`config.mk`:
```
export PLATFORM = ihp-sg13g2
export DESIGN_NAME = serial_adder
export DESIGN_NICKNAME = d
export VERILOG_FILES = /design/src/rtl/serial_adder_pkg.sv /design/src/rtl/serial_adder_full_adder.sv /design/src/rtl/serial_adder.sv
export SDC_FILE = /design/constraint.sdc
export NUM_CORES = 1
export LEC_CHECK = 0
export BUFFER_PORTS_ARGS = -buffer_cell sg13g2_buf_4
export CAP_MARGIN = 20
export CORE_AREA = 25 25 88 91
export CTS_BUF_LIST = sg13g2_buf_8
export CTS_CLUSTER_SIZE = 6
export DETAILED_ROUTE_END_ITERATION = 8
export DIE_AREA = 0 0 113 116
export GPL_ROUTABILITY_DRIVEN = 0
export PLACE_DENSITY = 0.83
export SLEW_MARGIN = 10
export SYNTH_ARGS = -nofsm -noshare
export SYNTH_HDL_FRONTEND = slang
export SYNTH_SLANG_ARGS = --single-unit
```
`constraint.sdc`:
```
create_clock -name clk -period 1.4 [get_ports clk]
set_input_delay 0.21 -clock clk [delete_from_list [all_inputs] [get_ports clk]]
set_output_delay 0.21 -clock clk [all_outputs]
set_load 0.05 [all_outputs]
```
`src/rtl/serial_adder_pkg.sv`:
```
// Shared definitions for the bit-serial adder: FSM state encodings and widths.
// The optional subtract feature is controlled by the SERIAL_ADDER_SUB_EN macro.
package serial_adder_pkg;

  localparam int STATE_W = 2;

  typedef enum logic [STATE_W-1:0] {
    S_IDLE = 2'b00,
    S_RUN  = 2'b01,
    S_DONE = 2'b10
  } state_t;

endpackage

```
`src/rtl/serial_adder_full_adder.sv`:
```
// One-bit full adder built from two half_adder cells; carry is the OR of both half carries.

module half_adder (
  input  logic a,
  input  logic b,
  output logic s,
  output logic c
);

  assign s = a ^ b;
  assign c = a & b;

endmodule

module full_adder (
  input  logic A,
  input  logic B,
  input  logic cin,
  output logic C,
  output logic carry
);

  logic w_s1;
  logic w_c1;
  logic w_c2;

  half_adder u_ha0 (
    .a (A),
    .b (B),
    .s (w_s1),
    .c (w_c1)
  );

  half_adder u_ha1 (
    .a (w_s1),
    .b (cin),
    .s (C),
    .c (w_c2)
  );

  assign carry = w_c1 | w_c2;

endmodule

```
`src/rtl/serial_adder.sv`:
```
// Bit-serial WIDTH-bit adder, LSB first, one sum bit per clock with a carry flip-flop.
// Defining SERIAL_ADDER_SUB_EN adds a 'sub' port selecting (A-B) mod 2^WIDTH.
module serial_adder
  import serial_adder_pkg::*;
#(
  parameter int WIDTH = 4
) (
  input  logic             clk,
  input  logic             rst,
  input  logic             start,
  input  logic [WIDTH-1:0] A,
  input  logic [WIDTH-1:0] B,
`ifdef SERIAL_ADDER_SUB_EN
  input  logic             sub,
`endif
  output logic             ready,
  output logic             busy,
  output logic             done,
  output logic [WIDTH-1:0] sum,
  output logic             carry
);

  localparam int CNT_W = (WIDTH > 1) ? $clog2(WIDTH) : 1;
  localparam logic [CNT_W-1:0] CNT_LAST = CNT_W'(WIDTH - 1);

  state_t             r_state;
  logic [WIDTH-1:0]   r_areg;
  logic [WIDTH-1:0]   r_breg;
  logic [WIDTH-2:0]   r_sreg;
  logic               r_cff;
  logic [CNT_W-1:0]   r_cnt;
  logic               r_ready;
  logic               r_busy;
  logic               r_done;
  logic [WIDTH-1:0]   r_sum;
  logic               r_carry;

  logic               w_s;
  logic               w_c;
  logic [WIDTH-1:0]   w_shift;
  logic [WIDTH-1:0]   w_load_b;
  logic               w_load_c;

  full_adder u_fa (
    .A     (r_areg[0]),
    .B     (r_breg[0]),
    .cin   (r_cff),
    .C     (w_s),
    .carry (w_c)
  );

  // Subtraction is A + ~B + 1: invert B on load and preset the carry.
`ifdef SERIAL_ADDER_SUB_EN
  assign w_load_b = sub ? ~B : B;
  assign w_load_c = sub;
`else
  assign w_load_b = B;
  assign w_load_c = 1'b0;
`endif

  // Only the upper WIDTH-1 bits need storing; the new bit enters at the MSB.
  assign w_shift = {w_s, r_sreg};

  always_ff @(posedge clk) begin
    if (rst) begin
      r_state <= S_IDLE;
      r_areg  <= '0;
      r_breg  <= '0;
      r_sreg  <= '0;
      r_cff   <= 1'b0;
      r_cnt   <= '0;
      r_ready <= 1'b1;
      r_busy  <= 1'b0;
      r_done  <= 1'b0;
      r_sum   <= '0;
      r_carry <= 1'b0;
    end else begin
      case (r_state)
        S_IDLE: begin
          if (start) begin
            r_areg  <= A;
            r_breg  <= w_load_b;
            r_sreg  <= '0;
            r_cff   <= w_load_c;
            r_cnt   <= '0;
            r_state <= S_RUN;
            r_ready <= 1'b0;
            r_busy  <= 1'b1;
            r_done  <= 1'b0;
          end else begin
            r_state <= S_IDLE;
            r_ready <= 1'b1;
            r_busy  <= 1'b0;
            r_done  <= 1'b0;
          end
        end
        S_RUN: begin
          r_areg <= {1'b0, r_areg[WIDTH-1:1]};
          r_breg <= {1'b0, r_breg[WIDTH-1:1]};
          r_sreg <= w_shift[WIDTH-1:1];
          r_cff  <= w_c;
          r_cnt  <= r_cnt + CNT_W'(1);
          if (r_cnt == CNT_LAST) begin
            r_state <= S_DONE;
            r_sum   <= w_shift;
            r_carry <= w_c;
            r_busy  <= 1'b0;
            r_done  <= 1'b1;
          end else begin
            r_state <= S_RUN;
            r_busy  <= 1'b1;
            r_done  <= 1'b0;
          end
        end
        S_DONE: begin
          r_state <= S_IDLE;
          r_ready <= 1'b1;
          r_busy  <= 1'b0;
          r_done  <= 1'b0;
        end
        default: begin
          r_state <= S_IDLE;
          r_ready <= 1'b1;
          r_busy  <= 1'b0;
          r_done  <= 1'b0;
        end
      endcase
    end
  end

  assign ready = r_ready;
  assign busy  = r_busy;
  assign done  = r_done;
  assign sum   = r_sum;
  assign carry = r_carry;

endmodule

```
* Word level (Yosys, flattened, before mapping)
Cells that the tools add are included.
Operators by class: mux-type cells 19, equality and inequality tests 3, bitwise gates (word level) 6, reduce and logical (&&, ||, !) cells 5, add/sub/neg operators 1
Operator list (count):
- $pmux W4 S2 | 2
- $mux W4 | 2
- $pmux W2 S2 | 2
- $mux W1 | 6
- $pmux W1 S2 | 3
- $pmux W3 S2 | 1
- $mux W2 | 2
- $reduce_and A2 Y1 | 2
- $mux W3 | 1
- $add A2 B1 Y2 const B | 1
- $and A1 B1 Y1 | 2
- $eq A2 B1 Y1 const B | 1
- $eq A2 B2 Y1 const B | 1
- $logic_not A2 Y1 | 1
- $ne A2 B2 Y1 const B | 1
- $reduce_bool A2 Y1 | 1
- $reduce_or A2 Y1 | 1
- $xor A1 B1 Y1 | 2
- $not A1 Y1 | 1
- $or A1 B1 Y1 | 1
Storage, ports and cells: register bits 24, output and inout port bits 8

* Logic depth before layout (Yosys ltp)
Gate-level depths: netlist of run 1.
word-level depth 4, depth in mapped cells 6, gate-level depth less buffers 4

* Hierarchy
A second synthesis of run 1 with hierarchy kept.
Unflattened totals: cell total of the unflattened synthesis 119, area, all modules 2101.0 sq um
Modules (own cells, without submodules):
- serial_adder | times used 1, area each 2044.8 sq um, cells an instance 114
- half_adder | times used 2, area each 23.6 sq um, cells an instance 2
- full_adder | times used 1, area each 9.1 sq um, cells an instance 1

* Least setup slack after synthesis of run 1
Ideal clock, no wire load.
path kind register -> register, start register r_state[0], end register r_carry (netlist: carry), buffers on the path 0, required time 1.274 ns, setup time 0.126 ns, slack 0.367 ns, arrival 0.908 ns, stages on the path, launching flop included 5, path through dfrbpq_1 -> nor2b_2 -> and3_2 -> nor2_1 -> nor3_2
On the way: longest elaborated chain between the ends 2
Ends and longest elaborated chain:
- from (decl) | RTL line serial_adder.sv:26 | state_t r_state;
- from (signal assigned) | RTL line serial_adder.sv:66 | r_state <= S_IDLE;
- from (signal assigned) | RTL line serial_adder.sv:86 | r_state <= S_RUN;
- from (signal assigned) | RTL line serial_adder.sv:91 | r_state <= S_IDLE;
- $eq A2 B1 Y1 | RTL line serial_adder.sv:78 | case (r_state)
- $reduce_and A2 Y1 (no line)
- to (signal assigned) | RTL line serial_adder.sv:106 | r_carry <= w_c;
- to (decl) | RTL line serial_adder.sv:36 | logic r_carry;
Every way passes these cells. A chain may end at the register's enable or synchronous reset.

* Worst setup path after layout of run 1
start register r_state[0], end register r_sum[0] (netlist: sum[0])
On the way: longest elaborated chain between the ends 2
Ends and longest elaborated chain:
- $eq A2 B1 Y1 | RTL line serial_adder.sv:78
- $reduce_and A2 Y1 (no line)
- to (signal assigned) | RTL line serial_adder.sv:105 | r_sum <= w_shift;
- to (decl) | RTL line serial_adder.sv:35 | logic [WIDTH-1:0] r_sum;
Every way passes these cells.

==> reports/qor.txt, run 1 <==
Post-route minimum period: 1.05 ns
Max_slew headroom: 90.2%
#FFs+latches synth: 23
Pin count of the biggest net entering global routing: 9
Via density: 5.41
GRT Util Overall: 3.73%
Total negative setup slack: 0 ns
Run status: complete, no violations
Worst R2R Setup Slack: 0.35 ns
Cells on Worst Hold Path: 2
Seq. cell area: 0.00113 mm^2
H-tree depth: 2
Critical Path Max Stage Delay: 0.27 ns
Peak supply drop: 5390 uV
Metal2 wire length: 2010 um
Metal3 WL post-DR: 1150 um
Total CTS buffers: 5
Later-pin clock latency in the skew report: 0.14 ns
RSZ-0062 raised after global routing: no
Net count, final: 164
Drt pass-1 iters: 4
Ant. Diodes: 0
Number of global-route vias before repair: 801
WP depth: 4
Initial antenna violation count: 0
Initial core utilization: 48.7%
Congestion Overflow GR: 0
Fillers: 214
Setup violators final: 0
WHS Endpoint: r_cnt[1]
CP startpoint kind: register
Worst slack, placed: 0.335 ns
Worst Hold Launch: rst
Final clock skew: 0.00132 ns
Lkg Pwr: 110 nW
WP buf/inv: 0
Synth Instances: 106
Hold crit path type: in2reg
Placed wire-length estimate: 2620 um
Post-route ant nets: 0
TritonCTS clock tree: built
Post_cts resized: 0
Path depth of the worst reg2reg path: 4
Area delta synth->final: 26.3%
Critical path, cell by cell: nor2b_2, nand3_1, nand2_1, a21oi_2
Clock buffer depth: 2
DR WL Metal4: 90 um
Power Total: 1.45 mW
Die height: 116 um
Cell family with most CP delay: simple AND/OR/NAND/NOR gates
Final Hold Vio Count: 0
Hold_buf cts: 0
Yosys warnings: 1
Fmax: 0.950 GHz
Critical Path AT: 1.07 ns
Setup bufs post-CTS: 0
Reg2reg start: r_state[0]
Final WS setup: 0.348 ns
Layout cell share with drive strength beyond 1: 20.4%
Max-cap check violation count: 0
Vias: 822
First-pass GRT wire length: 5230 um
Ports: 19
Routed wire length: 3260 um
Root Buffer: buf_8
Wire per inst: 21.4 um
Fin. max-slew vios: 0
Area of the multi-input gates: 731 um^2
Die X: 113 um
Tap cells: 0
Kind of critical path: reg2reg
Mapped cell area: 0.00195 mm^2
CTS Sinks: 23
Highest-delay cell along the critical path: dfrbpq_1
Tcrit/Tclk final: 75.2%
Worst R2R End: sum[0]
CP Capture Type: register
Die ar.: 0.0131 mm^2
Unique masters post-synth: 25
Register area share after synthesis: 57.7%
P per Cell Area: 587 mW/mm^2
Pins over their fanout limit: 0
Core area: 0.00401 mm^2
Number of port buffers: 18
Rows: 17
Tightest Pin Transition: 0.246 ns
Clock-pin slew on the worst setup and hold paths: 0.03 ns
Required time of the critical path: 1.42 ns
CP Max Fanout: 8
DRT iter0 DRCs: 51
DRC viols: 0
Mean Syn Cell Area: 18.4 um^2
[layout by cell type (no fill, tap or decap), drive strengths merged]
master / n
nor2: 14
buf: 28
dfrbpq: 23
nand3b: 1
o21ai: 5
nor3: 1
a221oi: 2
nand2: 14
tiehi: 23
mux2: 5
nand3: 2
nor2b: 2
a22oi: 6
a21oi: 10
xnor2: 2
nand2b: 7
and2: 1
and3: 1
inv: 5
[per-stage QoR]
stage	hold WS, ns	instance area, um^2	instances	util, %
after detailed placement	0.288	2340	146	58.5
after CTS	0.211	2470	152	61.5
after global routing	0.213	2470	152	61.5
final	0.213	2470	152	61.5
after global placement	0.281	2340	146	58.5
after floorplan	0.266	2110	128	-
[registers in the layout, summed over array words and instances (netlist names)]
signal and count:
r_cnt 2, sum 4, r_state 2, r_cff 1, r_breg 4, ready 1
done 1, r_sreg 3, r_areg 4, carry 1
[routing by layer]
metal | global-route usage, % | share of wire [%]
Metal5 | 0 | 0.21
Metal4 | 0.141 | 2.8
Metal3 | 4.56 | 35
Metal2 | 10.9 | 62
[worst reg2reg max path, stage delays in order, from the launching register on]
cell      delay (ns)
dfrbpq_1        0.27
nor2b_2         0.22
nand3_1         0.26
nand2_1         0.11
a21oi_2         0.07
[synthesized netlist by cell type (all sizes together)]
library cell / n / area (um^2)
nand3b: 1 / 12.7
mux2: 5 / 92.5
nor3: 1 / 16.3
inv: 4 / 21.8
and2: 1 / 9.07
dfrbpq: 23 / 1130
a21oi: 10 / 107
tiehi: 1 / 7.26
nand2: 14 / 102
and3: 1 / 12.7
nand3: 2 / 18.1
a22oi: 6 / 65.1
a221oi: 2 / 29.0
buf: 5 / 67.1
nor2: 14 / 102
xnor2: 2 / 29.0
nand2b: 7 / 68.9
o21ai: 5 / 45.4
nor2b: 2 / 21.8
[where the power goes]
part / internal, mW / switching (mW)
clock: 0.265 / 0.156
combinational: 0.0462 / 0.0520
sequential: 0.916 / 0.0124
total: 1.23 / 0.220
[cell type report]
cell class	instances	share of cell area, %
Timing Repair Buffer	23	12.1
Multi-Input combinational cell	73	29.6
Clock buffer	5	4.78
Tie cell	23	6.76
Sequential cell	23	45.7
Inverter	4	0.882
Clock inverter	1	0.221
[logic make-up (layout without fill, tap and decap cells)]
group / count (synthesis) / in the layout / share of synthesized area (%)
simple gates: 43 / 43 / 18.6
other cells: 1 / 23 / 0.371
compound gates: 23 / 23 / 12.6
flops: 23 / 23 / 57.7
mux: 5 / 5 / 4.74
xor+xnor: 2 / 2 / 1.49
buf+inv: 9 / 33 / 4.55
[how the worst max path moves through the flow]
| stage | from | endpoint | slack (ns) |
|---|---|---|---|
| floorplan | r_state[0] | carry | 0.37 |
| global placement | r_state[0] | sum[1] | 0.42 |
| detailed placement | r_state[0] | sum[0] | 0.34 |
| CTS | r_state[0] | sum[0] | 0.32 |
| global route | r_state[0] | carry | 0.26 |
| finish | r_state[0] | sum[0] | 0.35 |
No activity file was read; power rests on OpenSTA's default activity.
==> run 2: changes to the inputs <==
- ABC_AREA: default -> 1
- clock period: 1.4 -> 1 ns (I/O delays scaled with it)
==> reports/qor.txt, run 2 <==
Run status: complete, no violations
Area delta synth->final: 27.9%
Drt pass-1 iters: 4
GRT Util Overall: 3.98%
Post-synth top area share: 57.8%
Kind of critical path: reg2reg
Sequential power share: 63.5%
TritonCTS clock tree: built
Yosys warnings: 1
Clk network pwr share: 28.9%
Root Buffer: buf_8
Congestion Overflow GR: 0
Final instance area: 0.00249 mm^2
Ant. Diodes: 0
DRC viols: 0
Net count, final: 181
Synth Instances: 120
Final clock skew: 0.00104 ns
Initial antenna violation count: 0
Vias: 854
Ports: 19
Worst R2R End: carry
Pin count of the biggest net entering global routing: 9
Register area share after synthesis: 57.8%
Rows: 17
Core area: 0.00401 mm^2
CP startpoint kind: register
Post-route ant nets: 0
Critical Path AT: 0.90 ns
Placed wire-length estimate: 2660 um
Lkg Pwr: 108 nW
Total negative setup slack: 0 ns
Final Hold Vio Count: 0
Die X: 113 um
Setup crit start: r_state[0]
Placed Instance Area: 0.00236 mm^2
Later-pin clock latency in the skew report: 0.14 ns
Synth top cells by count: dfrbpq_1 (23), nand2_1 (21), a21oi_1 (13)
First-pass GRT wire length: 5450 um
Die height: 116 um
Fillers: 219
Post_cts resized: 0
Worst slack, placed: 0.0962 ns
Critical Path Max Stage Delay: 0.22 ns
Most common cell in the netlist: dfrbpq_1
Power Total: 2.06 mW
Mean Syn Cell Area: 16.2 um^2
Tap cells: 0
H-tree depth: 2
Synth area leader: dfrbpq_1
Tightest Pin Transition: 0.161 ns
Logic gate share of total power: 7.6%
Setup violators final: 0
Number of port buffers: 18
Via density: 5.05
Max-cap check violation count: 0
Final Core Density: 62.2%
Reg2reg start: r_state[0]
Worst Hold Slack: 0.153 ns
CP Capture Type: register
RSZ-0062 raised after global routing: no
Total CTS buffers: 5
Fin. max-slew vios: 0
Layout cell share with drive strength beyond 1: 18.3%
Synth area leaders: dfrbpq_1 (58%), nand2_1 (7.8%), a21oi_1 (6.1%)
Primary FF master, synth: dfrbpq_1
Pins over their fanout limit: 0
Highest-delay cell along the critical path: dfrbpq_1
Peak supply drop: 14100 uV
Path depth of the worst reg2reg path: 7
CP Max Fanout: 8
Die ar.: 0.0131 mm^2
#FFs+latches synth: 23
P per Cell Area: 825 mW/mm^2
CTS Sinks: 23
Fmax: 1.14 GHz
Worst R2R Setup Slack: 0.12 ns
Routed wire length: 3280 um
Most frequent cells in the layout: dfrbpq_1 (23), tiehi (23), nand2_1 (21), buf_4 (18), a21oi_1 (13)
Most frequent cell on the critical path: inv_1
Hold crit path type: in2reg
Max_slew headroom: 93.6%
Initial core utilization: 48.6%
Worst setup path endpoint: carry
Clock buffer depth: 2
Internal power consumption: 1.73 mW
DRT iter0 DRCs: 70
Psw: 0.330 mW
Final WS setup: 0.123 ns
Number of global-route vias before repair: 862
Placed insts: 162
Post-route minimum period: 0.877 ns
Wire per inst: 19.4 um
Switching share of power: 16.1%
Mapped cell area: 0.00195 mm^2
Critical path, cell by cell: inv_1, nor2_2, nand3_1, buf_2, inv_1, o21ai_1, nor2_1
Unique masters post-synth: 19
Clock-pin slew on the worst setup and hold paths: 0.03 ns
Post-Layout Cell Count: 169
Tcrit/Tclk final: 87.7%
Required time of the critical path: 1.02 ns
-- run 2: cell types whose count changed after synthesis, moves of 2 or more --
| cell | previous run | this run |
|---|---|---|
| nand2_2 | 0 | 2 |
| nor2_1 | 14 | 10 |
| a21oi_1 | 7 | 13 |
| xnor2_1 | 2 | 0 |
| nand2_1 | 14 | 21 |
| inv_1 | 4 | 10 |
| mux2_1 | 4 | 0 |
| a221oi_1 | 2 | 0 |
| nand3_1 | 2 | 10 |
| nand2b_1 | 6 | 9 |
| nor2_2 | 0 | 2 |
| a21oi_2 | 3 | 0 |
-- run 2: power by group through the flow --
stage               Sequential (mW)  Clock, mW  Combinational [mW]
floorplan                      1.32          0              0.0946
global placement               1.31          0               0.148
detailed placement             1.32          0               0.153
CTS                            1.31      0.606               0.154
global route                   1.31      0.647               0.177
finish                         1.31      0.594               0.156
-- run 2: cell type report --
type                       count  area [um^2]  area share (%)
inverter                      12         72.6            2.91
sequential                    23         1130            45.2
clock buffer                   5          118            4.73
timing repair buffer          26          323            13.0
clock inverter                 1         5.44           0.218
multi-input combinational     79          680            27.3
tie                           23          167            6.70
-- run 2: cells by family after synthesis --
group	count (synthesis)	synth area share [%]
buffers and inverters	17	6.89
other	1	0.372
AO/OA/AOI/OAI	24	11.6
flip-flops	23	57.8
AND/OR/NAND/NOR	55	23.3
-- run 2: how the worst min path moves through the flow --
stage / from / to / cells after the start
6_report: rst / r_cff / 2
4_1_cts: rst / r_cff / 2
2_1_floorplan: r_sreg[2] / sum[2] / 2
3_5_place_dp: sum[0] / sum[0] / 2
5_1_grt: rst / r_sreg[2] / 2
3_3_place_gp: r_sreg[1] / sum[1] / 2
-- run 2: routing by layer --
metal,GRT usage [%],up-vias,wire (um)
Metal1,-,483,-
Metal4,0,0,72
Metal3,4.96,20,1090
Metal5,0,-,0
Metal2,11.7,351,2110
-- run 2: worst max-delay path: cells and delay by family, from the launching register on --
family,cells,cell delay (ns)
AO/OA/AOI/OAI,1,0.07
buffers and inverters,3,0.25
AND/OR/NAND/NOR,3,0.23
flip-flops,1,0.22
-- run 2: timing repair --
action | in CTS | in global routing
setup endpoints to repair | 0 | 1
hold buffers | 0 | 0
setup buffers | 0 | 1
==> run 3: changes to the inputs <==
- PLACE_DENSITY: 0.83 -> 0.74
==> reports/qor.txt, run 3 (synthesis gave the netlist of run 2 again) <==
Post-route minimum period: 0.879 ns
Placed Instance Area: 0.00236 mm^2
Rows: 17
Initial core utilization: 48.6%
Post-route ant nets: 0
Max-cap check violation count: 0
Ant. Diodes: 0
Initial antenna violation count: 0
Tightest Pin Transition: 0.166 ns
Wire per inst: 18.2 um
Number of port buffers: 18
Core area: 0.00401 mm^2
Power Total: 2.05 mW
Die X: 113 um
GRT Util Overall: 3.59%
H-tree depth: 2
Post_cts resized: 0
Fillers: 215
Most frequent cell on the critical path: nand2_2
Clock-pin slew on the worst setup and hold paths: 0.03 ns
Final Hold Vio Count: 0
Ports: 19
CTS Sinks: 23
Placed wire-length estimate: 2470 um
P per Cell Area: 824 mW/mm^2
Fmax: 1.14 GHz
Fin. max-slew vios: 0
Routed wire length: 3060 um
Critical Path Max Stage Delay: 0.22 ns
Later-pin clock latency in the skew report: 0.14 ns
Area of the multi-input gates: 680 um^2
CP Max Fanout: 7
Setup bufs post-CTS: 0
Die ar.: 0.0131 mm^2
Number of global-route vias before repair: 852
Root Buffer: buf_8
Lkg Pwr: 108 nW
Net count, final: 180
Clock buffer depth: 2
Tcrit/Tclk final: 87.9%
Layout cell share with drive strength beyond 1: 18.5%
Max_slew headroom: 93.4%
Die height: 116 um
Worst Hold Slack: 0.159 ns
Required time of the critical path: 1.01 ns
RSZ-0062 raised after global routing: no
Tap cells: 0
Critical path, cell by cell: nand2_2, nand2_2, buf_1, nand3_1, a21oi_1
Run status: complete, no violations
DRT iter0 DRCs: 52
First-pass GRT wire length: 5100 um
Total CTS buffers: 5
Hold_buf cts: 0
CP startpoint kind: register
Most frequent cells in the layout: dfrbpq_1 (23), tiehi (23), nand2_1 (21), buf_4 (18), a21oi_1 (13)
Drt pass-1 iters: 4
DRC viols: 0
Area delta synth->final: 27.6%
Critical Path AT: 0.89 ns
Via density: 5.06
Kind of critical path: reg2reg
Pin count of the biggest net entering global routing: 9
Pins over their fanout limit: 0
Highest-delay cell along the critical path: dfrbpq_1
Congestion Overflow GR: 0
Final Core Density: 62.0%
Peak supply drop: 8700 uV
CP Capture Type: register
Hold crit path type: in2reg
Final clock skew: 0.00181 ns
Metal2 wire length: 1870 um
Metal3 WL post-DR: 1150 um
TritonCTS clock tree: built
Setup violators final: 0
Vias: 850
Final instance area: 0.00249 mm^2
Total negative setup slack: 0 ns
Seq. cell area: 0.00113 mm^2
DR WL Metal4: 39 um
==> run 3: cell count changes in the layout (fill, tap and decap cells not counted), sizes merged <==
cell | before | now
buf | 31 | 30
==> run 3: critical path: cells and delay by family, from the launching register on <==
family | cells | cell delay [ns]
flops | 1 | 0.22
compound gates | 1 | 0.08
buf+inv | 1 | 0.15
simple gates | 3 | 0.31
==> run 3: worst paths after layout <==
check / to / slack, ns / from / depth (start not counted)
max: r_breg[0] / 0.12 / r_state[0] / 5
min: done / 0.16 / rst / 2
max reg2reg: r_breg[0] / 0.12 / r_state[0] / 5
min reg2reg: sum[0] / 0.29 / sum[0] / 2
==> run 3: through the flow <==
step	std cells	setup slack [ns]
2_1_floorplan	142	0.0677
3_3_place_gp	162	0.152
3_5_place_dp	162	0.119
4_1_cts	168	0.110
5_1_grt	168	0.0101
6_report	168	0.121
==> run 3: power by group <==
group          switching [mW]  total, mW  internal [mW]
logic                  0.0871      0.152         0.0645
registers              0.0166       1.31           1.29
clock network           0.218      0.590          0.371
total                   0.322       2.05           1.73
==> run 3: cell type report <==
type,count,area share [%]
clock buffers,5,4.74
clock inverters,1,0.219
inverters,12,2.92
multi-input cells,79,27.4
flip-flops and latches,23,45.3
tie cells,23,6.72
repair buffers,25,12.7
==> run 3: metal layers <==
metal / GRT usage [%] / part of all wire [%] / vias to the layer above
Metal3: 5.29 / 38 / 11
Metal4: 0 / 1.3 / 0
Metal5: 0 / 0 / -
Metal1: - / - / 483
Metal2: 9.49 / 61 / 356
